## src/rtl/vga_text_ctrl_pkg.sv

```systemverilog
// Shared constants and types for the 80x30 text-mode VGA controller.
package vga_text_ctrl_pkg;

    // 640x480@60 Hz horizontal timing, in pixel clocks
    localparam logic [9:0] H_VISIBLE    = 10'd640;
    localparam logic [9:0] H_SYNC_START = 10'd656;
    localparam logic [9:0] H_SYNC_END   = 10'd752;
    localparam logic [9:0] H_TOTAL      = 10'd800;

    // Vertical timing, in lines
    localparam logic [9:0] V_VISIBLE    = 10'd480;
    localparam logic [9:0] V_SYNC_START = 10'd490;
    localparam logic [9:0] V_SYNC_END   = 10'd492;
    localparam logic [9:0] V_TOTAL      = 10'd525;

    // Text geometry
    localparam int TEXT_COLS = 80;
    localparam int TEXT_ROWS = 30;
    localparam int BUF_ROWS  = 32;
    localparam int BUF_COLS  = 128;
    localparam int GLYPH_W   = 8;
    localparam int GLYPH_H   = 16;

    // Cursor is drawn as an underline on the last two glyph rows
    localparam logic [3:0] CURSOR_FIRST_ROW = 4'd14;

    // Raw (undelayed) sync/blanking flags from the timing generator
    typedef struct packed {
        logic hs;
        logic vs;
        logic active;
    } sync_t;

    // Character buffer address layout {row[4:0], col[6:0]}
    function automatic logic [11:0] buf_addr(input logic [4:0] row, input logic [6:0] col);
        return {row, col};
    endfunction

endpackage

```

## src/rtl/vga_timing.sv

```systemverilog
// 640x480 raster counters, raw sync/active flags and frame-start pulse.
module vga_timing
    import vga_text_ctrl_pkg::*;
(
    input  logic       clk,
    input  logic       clr,
    output logic [9:0] h_cnt,
    output logic [9:0] v_cnt,
    output sync_t      sync_raw,
    output logic       frame_start
);

    // Pixel/line counters: h wraps at end of line and advances v
    always_ff @(posedge clk or posedge clr) begin
        if (clr) begin
            h_cnt <= '0;
            v_cnt <= '0;
        end else if (h_cnt == H_TOTAL - 10'd1) begin
            h_cnt <= '0;
            v_cnt <= (v_cnt == V_TOTAL - 10'd1) ? '0 : v_cnt + 10'd1;
        end else begin
            h_cnt <= h_cnt + 10'd1;
        end
    end

    // Sync pulses are active low; active marks the visible 640x480 window
    always_comb begin
        sync_raw.hs     = !((h_cnt >= H_SYNC_START) && (h_cnt < H_SYNC_END));
        sync_raw.vs     = !((v_cnt >= V_SYNC_START) && (v_cnt < V_SYNC_END));
        sync_raw.active = (h_cnt < H_VISIBLE) && (v_cnt < V_VISIBLE);
    end

    // The counters sit at the origin throughout reset, so mask the pulse there
    assign frame_start = (h_cnt == '0) && (v_cnt == '0) && !clr;

endmodule

```

## src/rtl/vga_text_ctrl.sv

```systemverilog
// 80x30 text-mode VGA controller: character/font fetch pipeline, scroll
// latch, blinking underline cursor and registered pin outputs.
module vga_text_ctrl
    import vga_text_ctrl_pkg::*;
#(
    parameter logic [11:0] FG_COLOR     = 12'hFFF,
    parameter logic [11:0] BG_COLOR     = 12'h000,
    parameter int          BLINK_FRAMES = 30
) (
    input  logic        clk,
    input  logic        clr,
    input  logic [31:0] vga_line,
    input  logic        cursor_en,
    input  logic [11:0] cursor_pos,
    output logic [11:0] char_addr,
    input  logic [7:0]  char_data,
    output logic [11:0] font_addr,
    input  logic [7:0]  font_data,
    output logic [3:0]  VGA_R,
    output logic [3:0]  VGA_G,
    output logic [3:0]  VGA_B,
    output logic        VGA_HS,
    output logic        VGA_VS,
    output logic        frame_start
);

    localparam int BLINK_W = (BLINK_FRAMES > 1) ? $clog2(BLINK_FRAMES) : 1;
    localparam logic [BLINK_W-1:0] BLINK_LAST = BLINK_W'(BLINK_FRAMES - 1);

    logic [9:0]         h_cnt;
    logic [9:0]         v_cnt;
    sync_t              sync_raw;
    logic [4:0]         scroll;
    logic [4:0]         scroll_eff;
    logic [4:0]         buf_row;
    logic [BLINK_W-1:0] blink_cnt;
    logic               phase;

    logic [3:0]  glyph_row_p0;
    logic [2:0]  hpix_p0;
    logic        vld_p0, hs_p0, vs_p0;
    logic [2:0]  hpix_p1;
    logic        cur_hit_p1;
    logic        vld_p1, hs_p1, vs_p1;
    logic        pixel_p2;
    logic [11:0] rgb;

    logic unused_bits;
    assign unused_bits = ^{vga_line[31:5], v_cnt[9]};

    function automatic logic [11:0] shade(input logic active, input logic pixel);
        if (!active)
            return 12'h000;
        return pixel ? FG_COLOR : BG_COLOR;
    endfunction

    vga_timing u_timing (
        .clk         (clk),
        .clr         (clr),
        .h_cnt       (h_cnt),
        .v_cnt       (v_cnt),
        .sync_raw    (sync_raw),
        .frame_start (frame_start)
    );

    // The origin cycle already uses the incoming scroll so a whole frame
    // is rendered with one consistent offset.
    assign scroll_eff = frame_start ? vga_line[4:0] : scroll;
    assign buf_row    = v_cnt[8:4] + scroll_eff;

    // Scroll offset is captured once per frame
    always_ff @(posedge clk or posedge clr) begin
        if (clr)
            scroll <= '0;
        else if (frame_start)
            scroll <= vga_line[4:0];
    end

    // Blink timer: phase flips every BLINK_FRAMES frames, independent of cursor_en
    always_ff @(posedge clk or posedge clr) begin
        if (clr) begin
            blink_cnt <= '0;
            phase     <= 1'b0;
        end else if (frame_start) begin
            if (blink_cnt == BLINK_LAST) begin
                blink_cnt <= '0;
                phase     <= ~phase;
            end else begin
                blink_cnt <= blink_cnt + 1'b1;
            end
        end
    end

    // ---- stage 0: counters -> character buffer address ----
    always_ff @(posedge clk or posedge clr) begin
        if (clr) begin
            char_addr    <= '0;
            glyph_row_p0 <= '0;
            hpix_p0      <= '0;
            vld_p0       <= 1'b0;
            hs_p0        <= 1'b1;
            vs_p0        <= 1'b1;
        end else begin
            char_addr    <= buf_addr(buf_row, h_cnt[9:3]);
            glyph_row_p0 <= v_cnt[3:0];
            hpix_p0      <= h_cnt[2:0];
            vld_p0       <= sync_raw.active;
            hs_p0        <= sync_raw.hs;
            vs_p0        <= sync_raw.vs;
        end
    end

    // ---- stage 1: character code -> font address, cursor hit ----
    always_ff @(posedge clk or posedge clr) begin
        if (clr) begin
            font_addr  <= '0;
            hpix_p1    <= '0;
            cur_hit_p1 <= 1'b0;
            vld_p1     <= 1'b0;
            hs_p1      <= 1'b1;
            vs_p1      <= 1'b1;
        end else begin
            font_addr  <= {char_data, glyph_row_p0};
            hpix_p1    <= hpix_p0;
            cur_hit_p1 <= cursor_en && phase && (char_addr == cursor_pos)
                          && (glyph_row_p0 >= CURSOR_FIRST_ROW);
            vld_p1     <= vld_p0;
            hs_p1      <= hs_p0;
            vs_p1      <= vs_p0;
        end
    end

    // ---- stage 2: glyph bit select (bit 7 is the leftmost pixel) ----
    assign pixel_p2 = font_data[~hpix_p1] ^ cur_hit_p1;
    assign rgb      = shade(vld_p1, pixel_p2);

    // ---- output register: all pins change on the same edge ----
    always_ff @(posedge clk or posedge clr) begin
        if (clr) begin
            {VGA_R, VGA_G, VGA_B} <= 12'h000;
            VGA_HS                <= 1'b1;
            VGA_VS                <= 1'b1;
        end else begin
            {VGA_R, VGA_G, VGA_B} <= rgb;
            VGA_HS                <= hs_p1;
            VGA_VS                <= vs_p1;
        end
    end

endmodule

```

## config.mk

```make
export PLATFORM = ihp-sg13g2
export DESIGN_NAME = vga_text_ctrl
export DESIGN_NICKNAME = d
export VERILOG_FILES = /design/src/rtl/vga_text_ctrl_pkg.sv /design/src/rtl/vga_timing.sv /design/src/rtl/vga_text_ctrl.sv
export SDC_FILE = /design/constraint.sdc
export NUM_CORES = 1
export LEC_CHECK = 0
export BUFFER_PORTS_ARGS = -buffer_cell sg13g2_buf_2
export CORE_MARGIN = 20
export CORE_UTILIZATION = 40
export CTS_CLUSTER_SIZE = 7
export DETAILED_ROUTE_END_ITERATION = 10
export PLACE_DENSITY = 0.68
export SLEW_MARGIN = 20
export SYNTH_ARGS = -nofsm -noshare
export SYNTH_HDL_FRONTEND = slang
export SYNTH_SLANG_ARGS = --single-unit
```

## constraint.sdc

```tcl
create_clock -name clk -period 1.8 [get_ports clk]
set_clock_uncertainty 0.05 [all_clocks]
set_input_delay 0.09 -clock clk [delete_from_list [all_inputs] [get_ports clk]]
set_output_delay 0.09 -clock clk [all_outputs]
set_load 0.05 [all_outputs]
```

==> results of run 1 <==
per-stage QoR:
step	utilization (%)	total power [mW]
after floorplan	-	2.36
after global placement	47.4	2.41
after detailed placement	47.4	2.42
after CTS	52.3	3.54
after global routing	52.3	3.61
final	52.3	3.51
cell families after synthesis:
| group | count (synthesis) |
|---|---|
| buf+inv | 28 |
| compound gates | 19 |
| flops | 75 |
| xor+xnor | 35 |
| mux | 12 |
| simple gates | 88 |
worst max-delay path: stages (launching register included):
cell      delay [ns]
dfrbpq_1        0.23
nor4_2          0.21
nand4_1         0.25
nor2_2          0.25
buf_2           0.21
final cells by class:
cell class              instances  area, sq um
multi-input cells             154         1870
repair buffers                107         1050
clock buffers                  17          392
inverters                      14         76.2
clock inverters                 5         27.2
flip-flops and latches         75         3670
fillers                       727         6460
final timing paths:
kind,from,endpoint,cells past startpoint,slack (ns)
max,u_timing.v_cnt[0]$_DFFE_PP0P_,frame_start,4,0.18
min,clr,char_addr[5]$_DFF_PP0_,2,0.04
max reg2reg,u_timing.v_cnt[0]$_DFFE_PP0P_,blink_cnt[4]$_DFFE_PP0P_,6,0.21
min reg2reg,vs_p1$_DFF_PP1_,VGA_VS$_DFF_PP1_,0,0.14
max in group asynchronous,clr,char_addr[8]$_DFF_PP0_,4,1.14
min in group clk,vs_p1$_DFF_PP1_,VGA_VS$_DFF_PP1_,0,0.14
power by group through the flow:
stage               Combinational [mW]  Clock, mW  Sequential [mW]
detailed placement               0.153          0             2.26
floorplan                       0.0640          0             2.29
global placement                 0.151          0             2.26
CTS                              0.172       1.12             2.24
finish                           0.170       1.10             2.24
global route                     0.181       1.19             2.24
placed cells by master (no fill, tap or decap), types with 4 or more instances in the layout:
master and n:
a221oi_1 4, and2_1 10, and3_1 4, and4_1 5, buf_1 17, buf_2 75, buf_8 16, dfrbpq_1 75
dlygate4sd3_1 15, inv_1 19, mux2_1 7, nand2_1 13, nand2b_1 4, nand3_1 8, nand4_1 10, nor2_1 8
nor2b_1 4, nor3_1 6, nor4_1 4, nor4_2 5, o21ai_1 11, or2_1 4, xnor2_1 30, xor2_1 5
sequential cells by signal (all words and copies together), names as in the netlist, 3 cells and up:
| signal | cells |
|---|---|
| hpix_p0 | 3 |
| blink_cnt | 5 |
| scroll | 5 |
| font_addr | 12 |
| u_timing.v_cnt | 10 |
| u_timing.h_cnt | 10 |
| hpix_p1 | 3 |
| char_addr | 12 |
| glyph_row_p0 | 4 |
routing by layer:
| layer | GRT usage (%) | up-vias |
|---|---|---|
| Metal1 | - | 1171 |
| Metal2 | 13.8 | 971 |
| Metal3 | 8.46 | 16 |
| Metal4 | 0 | 0 |
| Metal5 | 0 | - |
synth_stat cells, types with 5 or more instances:
cell type / number / area, sq um
nand3_1: 8 / 72.6
nor4_2: 5 / 109
xnor2_1: 30 / 435
buf_1: 12 / 87.1
nor2_1: 8 / 58.1
nand2_1: 13 / 94.3
and4_1: 5 / 72.6
xor2_1: 5 / 72.6
mux2_1: 7 / 127
dfrbpq_1: 75 / 3670
and2_1: 10 / 90.7
nor3_1: 6 / 54.4
o21ai_1: 11 / 99.8
nand4_1: 10 / 109
inv_1: 14 / 76.2
==> metrics.txt, run 1 <==
status finished, violations left; violated checks max-fanout violations; Clock Latency Late Sink 0.33 ns; Setup WS pre-CTS around 0.21 ns; crit path time final about 1.6 ns; GR Overflow Total 0; Worst Max-Slew Pin Slew 0.255 ns; # rows 30; Max-Slew Margin vs Limit 89.8%; die width approximately 160 microns; Seq/Total Area, Yosys 64.0%; leakage power figure 452 nW; largest family of logic cells by synthesized area simple AND/OR/NAND/NOR gates; crit path launch type flip-flop; critical path class reg -> out; htree depth 4; share of cells above drive strength 1 27.7%; nets 432; Starting Density 42.4%; DR vias/cell 5.80; DP Area 6420 sq um; num ports 102; Post-Route WL roughly 9.8 mm; Achievable Freq 618 MHz; first-pass GRT wire length around 15 mm; placed cells 335; post-synthesis mux area share 4.58%; initial antenna violation count 0; XOR/XNOR Fraction of Synth Area 8.85%; diode count 0; Metal3 wire len 4.37 mm; unrepaired setup endpoints after global routing false; clk buf depth 2; Arr. time, crit path about 1.5 ns; Mapped Area between 5000 and 6000 sq um; TNS Setup 0 ns; clk root buf buf_4; P&R area growth vs syn 23.5%; Comb pwr share 4.8%; top layer in use Metal4; worst hold path class in -> async; power density over the cells roughly 500 nW/um^2; Total GRT Usage roughly 5.4%; post-DP HPWL roughly 7.5 mm; final hold slack about 0.040 ns; remaining antenna violation count 0; Non-Filler Instances 372; Internal Power 2.98 mW; Top FF cell, synth dfrbpq_1; DR vias 2,158; largest net degree at the start of global routing 17; per-cell routed wire length about 26 microns; Psw 0.531 mW; Seq cells post-synth 75; post-route cell area 7090 sq um; Post-CTS Setup Inserts 0; Peak VDD IR between 0.005 and 0.006 V; CP required 1.66 ns; Metal2 Wirelength 5.40 mm; area of the core about 14,000 sq um; DRC Markers 0; Metal4 Routed Length between 50 and 60 microns; Post-Synthesis Cells 257; Final WS setup 0.182 ns; Crit Path Max Fanout 7; post-synthesis compound-gate area fraction 3.45%; number of distinct library cells after synthesis 30; Simple-Gate Fraction of Synth Area 15.7%; Switching Share 15.1%; Max Cap Viol 0; die area 25,500 sq um; cts hold-fix bufs 15; GP Congestion roughly 0.57; Post-Syn Area per Cell 22.3 sq um; tap cells 0; power share of the sequential group 63.9%; Die H 160 microns; Yosys warnings 1; critical path endpoint category primary output; TritonCTS buffer count 17; I/O Buffers 74; number of global-route vias before repair around 2,200; max-fanout violation count 1; CTS tree built; total clock sinks 75; Mapped Nets 320; cts repair resizes 0; Final Slew Violations 0; Iter 0 DRT Violations 155; Clock Power Share 31.3%; CTS clock-pin slew for the worst setup and hold paths 0.03 ns; Final Hold Fails 0; final setup vio count 0; Period Utilization, post-route 89.9%; DRT Pass-1 Iters 4
Power figures use the tool's default switching activity.
==> run 2: changes to the inputs <==
--- a/config.mk
+++ b/config.mk
@@ -10,6 +10,7 @@
 export CORE_UTILIZATION = 40
 export CTS_CLUSTER_SIZE = 7
 export DETAILED_ROUTE_END_ITERATION = 10
+export MAX_ROUTING_LAYER = Metal4
 export PLACE_DENSITY = 0.68
 export SLEW_MARGIN = 20
 export SYNTH_ARGS = -nofsm -noshare
==> metrics.txt, run 2 (synthesis gave the netlist of run 1 again) <==
Final Slew Violations 0; cts hold-fix bufs 15; DR vias/cell 5.75; Total GRT Usage 7.48%; final setup vio count 0; htree depth 4; critical path class reg -> out; worst hold path class in -> async; Arr. time, crit path 1.47 ns; Setup WS pre-CTS around 0.21 ns; Post-Route WL 9.84 mm; most frequent cells in the layout dfrbpq_1, buf_2, xnor2_1; largest net degree at the start of global routing 17; GR Overflow Total 0; Die H 160 microns; Final WS setup 0.189 ns; CP required 1.66 ns; Max Cap Viol 0; power density over the cells approximately 500 nW/um^2; crit path time final 1.61 ns; diode count 0; Reg2Reg Setup Slack 0.21 ns; num ports 102; area of the core 13,600 sq um; tap cells 0; CTS tree built; nets 432; Post-CTS Setup Inserts 0; Final Hold Fails 0; initial antenna violation count 0; die area around 26,000 sq um; per-cell routed wire length around 26 microns; TritonCTS buffer count 17; Crit Path Max Fanout 7; die width roughly 160 microns; clk buf depth 2; GP Congestion 0.707; remaining antenna violation count 0; Max-Slew Margin vs Limit 89.7%; Iter 0 DRT Violations 143; clk root buf buf_4; post-DP HPWL 7.49 mm; status finished, violations left; share of cells above drive strength 1 27.7%; Clock Latency Late Sink 0.33 ns; DR vias 2,140; Peak VDD IR 0.00586 V; max-fanout violation count 1; RR Startpoint u_timing.v_cnt[0]$_DFFE_PP0P_; critical path endpoint category primary output; DRC Markers 0; CTS clock-pin slew for the worst setup and hold paths 0.03 ns; cts repair resizes 0; unrepaired setup endpoints after global routing false; violated checks max-fanout violations; fill count 727; DRT Pass-1 Iters 4; first-pass GRT wire length between 15 and 20 mm; TNS Setup 0 ns; Worst Max-Slew Pin Slew 0.259 ns; crit path launch type flip-flop; P&R area growth vs syn 23.5%; Achievable Freq 621 MHz; number of global-route vias before repair 2,269; total clock sinks 75; worst reg2reg endpoint blink_cnt[4]$_DFFE_PP0P_; Largest regs char_addr (12), font_addr (12); Period Utilization, post-route 89.5%; reg2reg path depth 6; leakage power figure about 450 nW; I/O Buffers 74; Starting Density around 42%; # rows 30
-- run 2: cell counts in the layout (fill, tap and decap cells not counted) --
No cell type changed its count.
-- run 2: worst max path at each step --
stage	slack, ns	end	cells past startpoint	from
3_5_place_dp	0.21	blink_cnt[4]$_DFFE_PP0P_	6	u_timing.v_cnt[5]$_DFFE_PP0P_
3_3_place_gp	0.25	blink_cnt[4]$_DFFE_PP0P_	6	u_timing.v_cnt[0]$_DFFE_PP0P_
6_report	0.19	frame_start	4	u_timing.v_cnt[0]$_DFFE_PP0P_
2_1_floorplan	0.15	VGA_B[2]$_DFF_PP0_	1	clr
4_1_cts	0.15	frame_start	4	u_timing.v_cnt[0]$_DFFE_PP0P_
5_1_grt	0.007	blink_cnt[4]$_DFFE_PP0P_	6	u_timing.v_cnt[0]$_DFFE_PP0P_
-- run 2: critical path: stages (launching register included) --
cell and delay (ns):
dfrbpq_1 0.23, nor4_2 0.21, nand4_1 0.25, nor2_2 0.24
buf_2 0.21
-- run 2: cell type report --
type                    instances  area, sq um  area share [%]
multi-input cells             154         1870            26.4
flip-flops and latches         75         3670            51.8
clock inverters                 5         27.2           0.384
clock buffers                  17          392            5.53
repair buffers                107         1050            14.8
inverters                      14         76.2            1.07
-- run 2: per-stage QoR --
step / utilization, % / cell area [sq um] / hold WS [ns] / instances / power [mW]
2_1_floorplan: - / 5740 / 0.0722 / 257 / 2.36
3_3_place_gp: 47.4 / 6420 / 0.132 / 335 / 2.41
3_5_place_dp: 47.4 / 6420 / 0.132 / 335 / 2.42
4_1_cts: 52.3 / 7090 / 0.0368 / 372 / 3.54
5_1_grt: 52.3 / 7090 / 0.0355 / 372 / 3.61
6_report: 52.3 / 7090 / 0.0395 / 372 / 3.51
-- run 2: routing by layer --
metal / wire length, microns / global-route usage, %
Metal2: 5450 / 13.5
Metal3: 4360 / 8.60
Metal4: 27 / 0
Metal5: 0 / -
-- run 2: power breakdown --
group	switching [mW]	internal [mW]	total (mW)
Combinational	0.0997	0.0701	0.170
Clock	0.425	0.677	1.10
Sequential	0.00815	2.23	2.24
==> run 3: changes to the inputs <==
--- a/config.mk
+++ b/config.mk
@@ -5,13 +5,14 @@
 export SDC_FILE = /design/constraint.sdc
 export NUM_CORES = 1
 export LEC_CHECK = 0
+export ABC_AREA = 1
 export BUFFER_PORTS_ARGS = -buffer_cell sg13g2_buf_2
 export CORE_MARGIN = 20
-export CORE_UTILIZATION = 40
+export CORE_UTILIZATION = 52
 export CTS_CLUSTER_SIZE = 7
 export DETAILED_ROUTE_END_ITERATION = 10
 export MAX_ROUTING_LAYER = Metal4
-export PLACE_DENSITY = 0.68
+export PLACE_DENSITY = 0.85
 export SLEW_MARGIN = 20
 export SYNTH_ARGS = -nofsm -noshare
 export SYNTH_HDL_FRONTEND = slang
==> metrics.txt, run 3 <==
GR Overflow Total 0; Non-Filler Instances 428; Metal4 Routed Length between 200 and 300 microns; Iter 0 DRT Violations 129; Metal3 wire len 4.36 mm; Seq cells post-synth 75; Worst Max-Slew Pin Slew roughly 0.29 ns; unrepaired setup endpoints after global routing false; Total GRT Usage 9.90%; Mapped Nets between 300 and 400; power density over the cells between 400 and 500 nW/um^2; Synth top area share 64.0%; most frequent cells in the layout dfrbpq_1, buf_2, inv_1; clk root buf buf_4; TNS Setup 0 ns; P&R area growth vs syn 24.0%; Yosys warnings 1; Max-Slew Margin vs Limit between 80% and 90%; cts hold-fix bufs 16; DR vias/cell 5.79; post-DP HPWL 7.90 mm; Max Cap Viol 0; Largest regs char_addr (12), font_addr (12); Clock Latency Late Sink 0.33 ns; post-route cell area 7130 sq um; Starting Density 53.8%; Arr. time, crit path 1.86 ns; TritonCTS buffer count 17; remaining antenna violation count 0; largest net degree at the start of global routing 17; I/O Buffers 74; Post-Syn Area per Cell 18.4 sq um; area of the core between 10,000 and 15,000 sq um; Mapped Area 5740 sq um; leakage power figure 276 nW; cts repair resizes 0; number of global-route vias before repair 2,399; crit path time final 1.70 ns; critical path class reg -> reg; per-cell routed wire length 24.8 microns; max-fanout violation count 1; GP Congestion 0.754; worst hold path class in -> reg; Metal2 Wirelength 5.94 mm; DRT Pass-1 Iters 4; die area 21,100 sq um; nets 488; Achievable Freq 589 MHz; DRC Markers 0; DR vias roughly 2,500; Seq/Total Area, Yosys between 60% and 70%; Crit Path Max Fanout 7; most frequent cell after synthesis dfrbpq_1; Final WS setup 0.101 ns; final hold slack 0.0317 ns; num ports between 100 and 150; area leader, netlist dfrbpq_1; tap cells 0; Peak VDD IR around 0.0047 V; DP Area 6440 sq um; total clock sinks 75; # rows 27; htree depth 4; Post-Synthesis Cells ~310; Die H about 150 microns; initial antenna violation count 0; violated checks max-fanout violations; Crit-path slowest cell dfrbpq_1; diode count 0; number of distinct library cells after synthesis 27; Setup WS pre-CTS 0.175 ns; clk buf depth 2; share of cells above drive strength 1 a little over a quarter; first-pass GRT wire length 16.4 mm; status finished, violations left; max incr delay on CP 0.21 ns; CP required 1.96 ns; placed cells between 300 and 400; crit path launch type flip-flop; final setup vio count 0; Post-Route WL 10.6 mm; Final Slew Violations 0; synth cell count leaders dfrbpq_1, inv_1, nand2_1, nor2_1, xnor2_1; Area contributors post-synth dfrbpq_1, inv_1, nand2_1; crit-path cells nor2_1, nand2_1, nor2_2, nand3_1, buf_2, nand2b_1, nand2_1, nor2_1, a21oi_2, nand2_1, nand3_1, nand2_1, nand2_1, nand2_1; most numerous cell on the critical path nand2_1; critical path endpoint category flip-flop; Post-CTS Setup Inserts 0; die width 145 microns; Final Hold Fails 0; CTS clock-pin slew for the worst setup and hold paths 0.03 ns; Period Utilization, post-route between 90 and 100%; CTS tree built; Top FF cell, synth dfrbpq_1
[run 3: cell count changes after synthesis, sizes merged, moves of 3 or more]
cell	delta
inv	+42
nor2	+23
nand2	+17
xnor2	-16
a21oi	+10
and2	-10
nand2b	+9
mux2	-8
a22oi	+6
and4	-5
nor3	+4
or2	-4
and3	-3
nor2b	+3
[run 3: final cells by class]
class	count	area, sq um
flip-flops and latches	75	3670
fillers	483	3550
multi-input cells	169	1670
repair buffers	106	1050
clock buffers	17	392
inverters	56	312
clock inverters	5	27.2
[run 3: path summary, 6_finish.rpt]
| check | startpoint | endpoint | slack (ns) | cells past startpoint |
|---|---|---|---|---|
| max in group asynchronous | clr | hpix_p1[0]$_DFF_PP0_ | 0.54 | 7 |
| min in group asynchronous | clr | vs_p1$_DFF_PP1_ | 0.32 | 3 |
| max reg2reg | u_timing.h_cnt[2]$_DFF_PP0_ | char_addr[11]$_DFF_PP0_ | 0.10 | 14 |
| max | u_timing.h_cnt[2]$_DFF_PP0_ | char_addr[11]$_DFF_PP0_ | 0.10 | 14 |
| min reg2reg | hpix_p0[0]$_DFF_PP0_ | hpix_p1[0]$_DFF_PP0_ | 0.14 | 0 |
| min | vga_line[0] | char_addr[7]$_DFF_PP0_ | 0.03 | 5 |
[run 3: stage by stage]
stage	total power [mW]	utilization, %
after floorplan	2.35	-
after global placement	2.41	60.3
after detailed placement	2.42	60.3
after CTS	3.53	66.7
after global routing	3.61	66.7
final	3.52	66.7
[run 3: critical path, delay by kind of cell (launching register included)]
kind                   cells  cell delay [ns]
buffers and inverters      1             0.18
and+or+nand+nor           12             1.08
DFF                        1             0.21
AOI/OAI and AO/OA          1             0.06
[run 3: per-layer routing]
layer   share of wire, %  up-vias  track usage, %
Metal5                 0        -               -
Metal4               2.8        0               0
Metal2                56     1137            19.6
Metal1                 -     1281               -
Metal3                41       60            10.1
[run 3: cells by family after synthesis]
family,after synthesis,share of synthesized area [%]
AOI/OAI and AO/OA,31,5.37
xor gates and xnor gates,17,4.30
buffers and inverters,68,6.98
DFF,75,64.0
muxes,2,0.695
and+or+nand+nor,119,18.7
[run 3: where the power goes]
group | switching (mW) | total, mW | internal (mW)
clock network | 0.425 | 1.10 | 0.677
registers | 0.00663 | 2.24 | 2.23
logic | 0.108 | 0.180 | 0.0718
